$ cat src/rtl/imem_loader.sv
// imem_loader: framed byte-stream loader for the CPU instruction memory.
// Frame = length byte (N-1), 4*N big-endian payload bytes, XOR checksum byte.
// Words are written one per cycle through an active-low write enable, and the
// CPU is held in reset until a load finishes with a matching checksum.
module imem_loader #(
  parameter int ADDR_W = 8
) (
  input  logic              clk,
  input  logic              rstd,
  input  logic              start,
  input  logic [7:0]        in_data,
  input  logic              in_valid,
  output logic              in_ready,
  output logic [ADDR_W-1:0] im_addr,
  output logic [31:0]       im_wdata,
  output logic              im_wren,
  output logic              cpu_rstd,
  output logic              busy,
  output logic              done,
  output logic              error
);

  typedef enum logic [2:0] {
    S_IDLE,
    S_LEN,
    S_DATA,
    S_WRITE,
    S_CSUM,
    S_DONE,
    S_ERR
  } state_t;

  state_t              r_state;
  state_t              w_next;

  logic [ADDR_W-1:0]   r_len;
  logic [ADDR_W-1:0]   r_idx;
  logic [1:0]          r_bcnt;
  // Only the first three bytes of a word need storage; the fourth arrives
  // on the same edge the full word is registered into im_wdata.
  logic [23:0]         r_word;
  logic [7:0]          r_acc;

  logic                r_in_ready;
  logic [ADDR_W-1:0]   r_im_addr;
  logic [31:0]         r_im_wdata;
  logic                r_im_wren;
  logic                r_cpu_rstd;
  logic                r_busy;
  logic                r_done;
  logic                r_error;

  logic                w_xfer;
  logic                w_last_word;
  logic                w_next_busy;

  assign w_xfer      = in_valid & r_in_ready;
  assign w_last_word = (r_idx == r_len);
  assign w_next_busy = (w_next == S_LEN) || (w_next == S_DATA) ||
                       (w_next == S_WRITE) || (w_next == S_CSUM);

  assign in_ready = r_in_ready;
  assign im_addr  = r_im_addr;
  assign im_wdata = r_im_wdata;
  assign im_wren  = r_im_wren;
  assign cpu_rstd = r_cpu_rstd;
  assign busy     = r_busy;
  assign done     = r_done;
  assign error    = r_error;

  // Next-state selection; start is only looked at in the non-busy states.
  always_comb begin
    w_next = r_state;
    case (r_state)
      S_IDLE, S_DONE, S_ERR: begin
        if (start) w_next = S_LEN;
      end
      S_LEN: begin
        if (w_xfer) w_next = S_DATA;
      end
      S_DATA: begin
        if (w_xfer && (r_bcnt == 2'd3)) w_next = S_WRITE;
      end
      S_WRITE: begin
        w_next = w_last_word ? S_CSUM : S_DATA;
      end
      S_CSUM: begin
        if (w_xfer) w_next = (in_data == r_acc) ? S_DONE : S_ERR;
      end
      default: w_next = S_IDLE;
    endcase
  end

  // State, datapath and outputs; outputs are registered from the next state so
  // they line up with the state they describe without any input-to-output path.
  always_ff @(posedge clk or posedge rstd) begin
    if (rstd) begin
      r_state    <= S_IDLE;
      r_len      <= '0;
      r_idx      <= '0;
      r_bcnt     <= '0;
      r_word     <= '0;
      r_acc      <= '0;
      r_in_ready <= 1'b0;
      r_im_addr  <= '0;
      r_im_wdata <= '0;
      r_im_wren  <= 1'b1;
      r_cpu_rstd <= 1'b0;
      r_busy     <= 1'b0;
      r_done     <= 1'b0;
      r_error    <= 1'b0;
    end else begin
      r_state    <= w_next;
      r_in_ready <= (w_next == S_LEN) || (w_next == S_DATA) || (w_next == S_CSUM);
      r_busy     <= w_next_busy;
      r_done     <= (w_next == S_DONE);
      r_error    <= (w_next == S_ERR);
      r_cpu_rstd <= (w_next == S_DONE);
      r_im_wren  <= (w_next != S_WRITE);

      case (r_state)
        S_LEN: begin
          if (w_xfer) begin
            r_len  <= ADDR_W'(in_data);
            r_idx  <= '0;
            r_bcnt <= '0;
            r_acc  <= '0;
          end
        end
        S_DATA: begin
          if (w_xfer) begin
            r_word <= {r_word[15:0], in_data};
            r_acc  <= r_acc ^ in_data;
            r_bcnt <= r_bcnt + 2'd1;
            if (r_bcnt == 2'd3) begin
              r_im_addr  <= r_idx;
              r_im_wdata <= {r_word, in_data};
            end
          end
        end
        S_WRITE: begin
          if (!w_last_word) r_idx <= r_idx + ADDR_W'(1);
        end
        default: ;
      endcase
    end
  end

endmodule

$ cat config.mk
export PLATFORM = ihp-sg13g2
export DESIGN_NAME = imem_loader
export DESIGN_NICKNAME = d
export VERILOG_FILES = /design/src/rtl/imem_loader.sv
export SDC_FILE = /design/constraint.sdc
export NUM_CORES = 1
export LEC_CHECK = 0
export BUFFER_PORTS_ARGS = -buffer_cell sg13g2_buf_1
export CORE_UTILIZATION = 61
export CTS_CLUSTER_DIAMETER = 80
export CTS_CLUSTER_SIZE = 4
export DETAILED_ROUTE_END_ITERATION = 6
export PLACE_DENSITY = 0.87
export SLEW_MARGIN = 10
export SYNTH_ARGS = -nofsm -noshare
export SYNTH_HDL_FRONTEND = slang
export SYNTH_SLANG_ARGS = --single-unit
$ cat constraint.sdc
create_clock -name clk -period 5.5 [get_ports clk]
set_clock_uncertainty 0.05 [all_clocks]
set_input_delay 0.825 -clock clk [delete_from_list [all_inputs] [get_ports clk]]
set_output_delay 0.825 -clock clk [all_outputs]
set_load 0.05 [all_outputs]
==> flow_summary.ini, run 1 <==
[status]
run_status = finished, violations left
violations = fanout limit

[synth]
syn_avg_cell_area_um2 = 22.3
syn_nets = 356
synth_area_leaders = dfrbpq_1, mux2_1, o21ai_1
synth_top_area_share_pct = 62.6
ys.flop_type = dfrbpq_1
yosysSeqAreaShare_pct = 62.6
netlist_area_um2 = 7670
yosysUniqueCellTypes = 32
netlist_instances = 344
ys_ff_latch = 98
yosysWarningCount = 1
synth_largest_area_cell = dfrbpq_1

[timing]
maxSlewViolCount = 0
rsz0062_at_grt = no
drv_fanout = 1
setup_violations = 0
worst_pin_slew_ns = 0.254
post-route-period-util_pct = 36.8
setup_tns_ns = 0
fin_crit_ns = 2.03
hold_viol = 0
slew-limit-headroom_pct = 89.9
clock.fmax_ghz = 0.494

[clocking]
worstSkewPairLatency_ns = 0.34
cts.sinks = 98
tritoncts = done
postCtsHoldBufs = 0
cts_htree_levels = 4
cts_resized = 0
clock-root-buffer = buf_4
clk_pin_slew_ns = 0.04
cts_setup_buffers = 0
cts_buffers = 17
cts_buffer_depth = 2

[pwr]
p_per_area_nw_per_um2 = 301
leakage_nw = 288
vdd_drop_max_uv = 2280
p_total_mw = 2.58

[die]
ios = 58
die_x_um = 147
die-area_um2 = 21600
core-area_um2 = 12300
die_height_um = 147
initial_core_util_pct = 62.5
taps = 0
rows = 29

[worst_setup_path]
worstPathCellList = buf_1 -> nand3b_1 -> nor3_2 -> buf_1 -> buf_1 -> buf_1 -> mux2_1
start_kind = primary input
worstSetupPathType = primary input to register
rrSetupSlack_ns = 3.82
arrival_ns = 2.20
critPathMaxStageDelay_ns = 0.25
worstRegToRegCells = 6
worstPathRequired_ns = 5.67
cpMaxStageDelayCell = buf_1
cp-end-kind = register
cpMostUsedCell = buf_1
cp_max_fo = 8
r2r-start = in_ready
r2r_end = im_wdata[23]

[detailed_routing]
drt_first_iter_violations = 149
postRouteAntennaNets = 0
totalWireLength_mm = 12.3
num_vias = 2796
drc = 0
routedWlPerCell_um = 27.5
via_per_inst = 6.27
drt_first_pass_iters = 4

[finish]
finish.net_count = 446
fill_cells = 518
multi_input_area_um2 = 2570
drive_gt1_share_pct = 5.61
syn2layout_area_growth_pct = 11.8
seqCellArea_um2 = 4800
final_util_pct = 69.9
antennaDiodeCount = 0

[grt]
grt_first_pass_wirelength_mm = 19.6
grt_pass1_vias = 2913
antenna_found_initial = 0
grt_max_degree = 17
grt_use_total_pct = 8.11
grt-ovfl-total = 0

[placement]
port-buffer-count = 57
dp_hpwl_mm = 9.19
gp_congestion = 0.506

[worst_hold_path]
hold_depth = 2
worstHoldStart = r_word[10]
hp-class = register to register
whs_endpoint = r_word[10]

[flow_run]
max_cap_violations = 0
[cells in the mapped netlist, drive strengths merged (4+ instances only)]
master / instances
a21oi: 6
mux2: 57
inv: 15
nand2: 23
nand4: 5
nand3b: 4
nand3: 4
dfrbpq: 98
xnor2: 9
nor2: 20
o21ai: 53
buf: 19
xor2: 8
nor2b: 6
[critical path: cells and delay by family]
kind,cells,cell delay [ns]
buffers and inverters,4,0.77
AND/OR/NAND/NOR,2,0.40
multiplexers,1,0.21
[metal layers]
metal   vias to the layer above  track usage [%]  wire [µm]
Metal5                        -                0         30
Metal1                     1465                -          -
Metal2                     1240             21.9       6730
Metal3                       88             11.6       5000
Metal4                        3            0.256        487
[flip-flops by register name (all words and copies together) (netlist names)]
| signal | count |
|---|---|
| r_word | 24 |
| r_len | 8 |
| in_ready | 1 |
| im_wdata | 32 |
| r_idx | 8 |
| im_wren | 1 |
| im_addr | 8 |
| error | 1 |
| r_acc | 8 |
| r_state | 3 |
| r_bcnt | 2 |
| done | 1 |
| busy | 1 |
[cells by family after synthesis]
logic type | synth area share, %
xor+xnor | 3.22
flops | 62.6
buf+inv | 3.90
compound gates | 7.36
simple gates | 9.42
mux | 13.5
[metrics by stage]
step / setup WS [ns] / hold slack, ns / instances / instance area [µm²]
finish: 3.47 / 0.252 / 446 / 8570
global route: 3.36 / 0.276 / 446 / 8570
CTS: 3.49 / 0.255 / 446 / 8570
detailed placement: 3.13 / 0.245 / 415 / 8100
global placement: 3.22 / 0.236 / 415 / 8100
floorplan: 2.73 / 0.222 / 344 / 7670
[worst max-delay path by stage]
stage	start	endpoint	cells past startpoint
floorplan	rstd	busy	1
finish	in_valid	im_wdata[23]	7
global placement	in_valid	im_wdata[25]	7
CTS	in_valid	im_wdata[23]	7
global route	in_valid	im_wdata[14]	7
detailed placement	in_valid	im_wdata[19]	7
[where the power goes]
| group | total, mW | internal, mW | switching (mW) |
|---|---|---|---|
| combinational | 0.663 | 0.227 | 0.436 |
| sequential | 1.52 | 1.39 | 0.129 |
| clock | 0.400 | 0.227 | 0.173 |
| total | 2.58 | 1.84 | 0.738 |
[cell type report]
type                    instances  share of cell area [%]
multi-input cells             212                    30.0
repair buffers                 90                    7.62
clock inverters                14                   0.889
clock buffers                  17                    4.57
flip-flops and latches         98                    56.0
inverters                      15                   0.953
[cell usage in the layout (no fill, tap or decap), types with 2 or more instances in the layout]
cell	count
nand4_1	5
a21oi_1	5
nor2_2	2
xor2_1	8
nand2_1	22
inv_1	29
buf_8	16
buf_1	90
dfrbpq_1	98
o21ai_1	53
nand3b_1	4
nor2b_1	6
mux2_1	57
nand3_1	4
and3_1	3
nor4_2	2
xnor2_1	9
and4_1	2
nor3_1	2
nor2_1	18
(Power assumes the default switching activity.)
==> inputs of run 2 (changes only) <==
Settings changed: CORE_UTILIZATION 61 to 51, PLACE_DENSITY 0.87 to 0.77.
Clock period 5.5 ns to 1.75 ns, I/O delays scaled along.
==> run 2 against run 1 <==
  * The run still ends with fanout limit unresolved
  * Critical path type is now register to register
  * Clock power increased to 3.2 times the previous value
  * Worst setup slack got worse by 3.2 ns
  * Power grew to 3.1 times the previous value
  * Via count down 1.6%
  * Wire length shrank 1.1%
  * Core utilization decreased by 11 points
  * Count of clock-buffer cells in the layout did not move
  * Register-to-register slack lost 3.5 ns
  * Largest cell class unchanged
  * Worst hold slack worse by 0.12 ns
  * Non-clock buffer count is 7 higher
==> flow_summary.ini, run 2 (same netlist as run 1, synthesis figures left out) <==
[worst_hold_path]
hp-class = primary input to asynchronous set/reset pin

[finish]
largest_reg_flops = 32
syn2layout_area_growth_pct = 12.6
layout_common_cells = dfrbpq_1, buf_1, mux2_1
drive_gt1_share_pct = 6.62
fin_area_um2 = 8630
antennaDiodeCount = 0
finish.net_count = 453
final_common_cell = dfrbpq_1
layout.cells.non_filler = 453

[die]
die_x_um = 158
die_height_um = 158
rows = 32
die-area_um2 = 24800
taps = 0
core-area_um2 = 14700
ios = 58
initial_core_util_pct = 52.0

[timing]
maxSlewViolCount = 0
worst_pin_slew_ns = 0.237
rsz0062_at_grt = no
slew-limit-headroom_pct = 90.5
setup_violations = 0
post-route-period-util_pct = 82.6
hold_viol = 0
clock.fmax_ghz = 0.692
setup_tns_ns = 0
drv_fanout = 1
fin_crit_ns = 1.44

[worst_setup_path]
critPathTopFamily = simple AND/OR/NAND/NOR gates
startpoint = r_idx[5]
crit_buf_inv = 1
worstPathCellList = xor2_1 -> nor4_2 -> and4_1 -> nand3b_1 -> buf_1 -> o21ai_1 -> o21ai_1
worstSetupPathType = register to register
cp_max_fo = 8
r2r-start = r_idx[5]
critPathMaxStageDelay_ns = 0.27
start_kind = register
arrival_ns = 1.60
worstPathRequired_ns = 1.91
cpMostUsedCell = o21ai_1
cpMaxStageDelayCell = dfrbpq_1
cp-end-kind = register

[placement]
port-buffer-count = 57
dp_cells = 422
gp_congestion = 0.492
dp_hpwl_mm = 9.45
place_area_um2 = 8160

[pwr]
leakage_nw = 434
p_per_area_nw_per_um2 = 938
p_total_mw = 8.09
vdd_drop_max_uv = 12100

[clocking]
clock-root-buffer = buf_4
cts_buffers = 17
cts_resized = 0
cts.sinks = 98
clk_pin_slew_ns = 0.04
cts_setup_buffers = 0
cts_htree_levels = 4
postCtsHoldBufs = 0
cts_buffer_depth = 2
tritoncts = done
worstSkewPairLatency_ns = 0.33

[grt]
grt_max_degree = 17
grt_use_total_pct = 6.91
grt_first_pass_wirelength_mm = 19.3
antenna_found_initial = 0
grt_pass1_vias = 2909
grt-ovfl-total = 0

[detailed_routing]
drt_first_iter_violations = 134
routedWlPerCell_um = 26.8
num_vias = 2751
drt_first_pass_iters = 4
dr_wl_metal3_mm = 5.12
via_per_inst = 6.07
wl_metal4_um = 275
totalWireLength_mm = 12.1
drc = 0
metal2Wirelength_mm = 6.72
postRouteAntennaNets = 0

[status]
violations = fanout limit
run_status = finished, violations left

[flow_run]
max_cap_violations = 0
-- run 2: final cells by class --
class	count	area, µm²
Fill cell	729	6120
Sequential cell	98	4800
Multi-Input combinational cell	212	2570
Timing Repair Buffer	97	711
Clock buffer	17	392
Inverter	15	83.5
Clock inverter	14	76.2
-- run 2: worst paths after layout --
path                                   end  slack [ns]  cells after the start
worst max register to register    r_idx[7]        0.31                      7
max in group asynchronous         r_len[3]        1.01                      4
worst max-delay path              r_idx[7]        0.31                      7
min in group clk                  r_len[5]        0.15                      2
worst min-delay path            r_word[15]        0.13                      2
worst min register to register   r_word[8]        0.25                      2
-- run 2: power breakdown --
group | internal [mW] | switching [mW]
registers | 4.37 | 0.408
logic | 0.717 | 1.34
clock network | 0.714 | 0.549
total | 5.80 | 2.30
-- run 2: per-layer routing --
layer | up-vias | track usage, % | share of wire (%)
Metal1 | 1475 | - | -
Metal2 | 1230 | 18.2 | 55
Metal3 | 46 | 10.3 | 42
Metal4 | 0 | 0 | 2.3
Metal5 | - | 0 | 0
-- run 2: per-stage QoR --
stage | hold WS, ns | setup WS (ns) | utilization, %
2_1_floorplan | 0.222 | 0.373 | -
3_3_place_gp | 0.238 | 0.298 | 55.4
3_5_place_dp | 0.244 | 0.230 | 55.4
4_1_cts | 0.124 | 0.329 | 58.5
5_1_grt | 0.112 | 0.199 | 58.5
6_report | 0.134 | 0.305 | 58.5
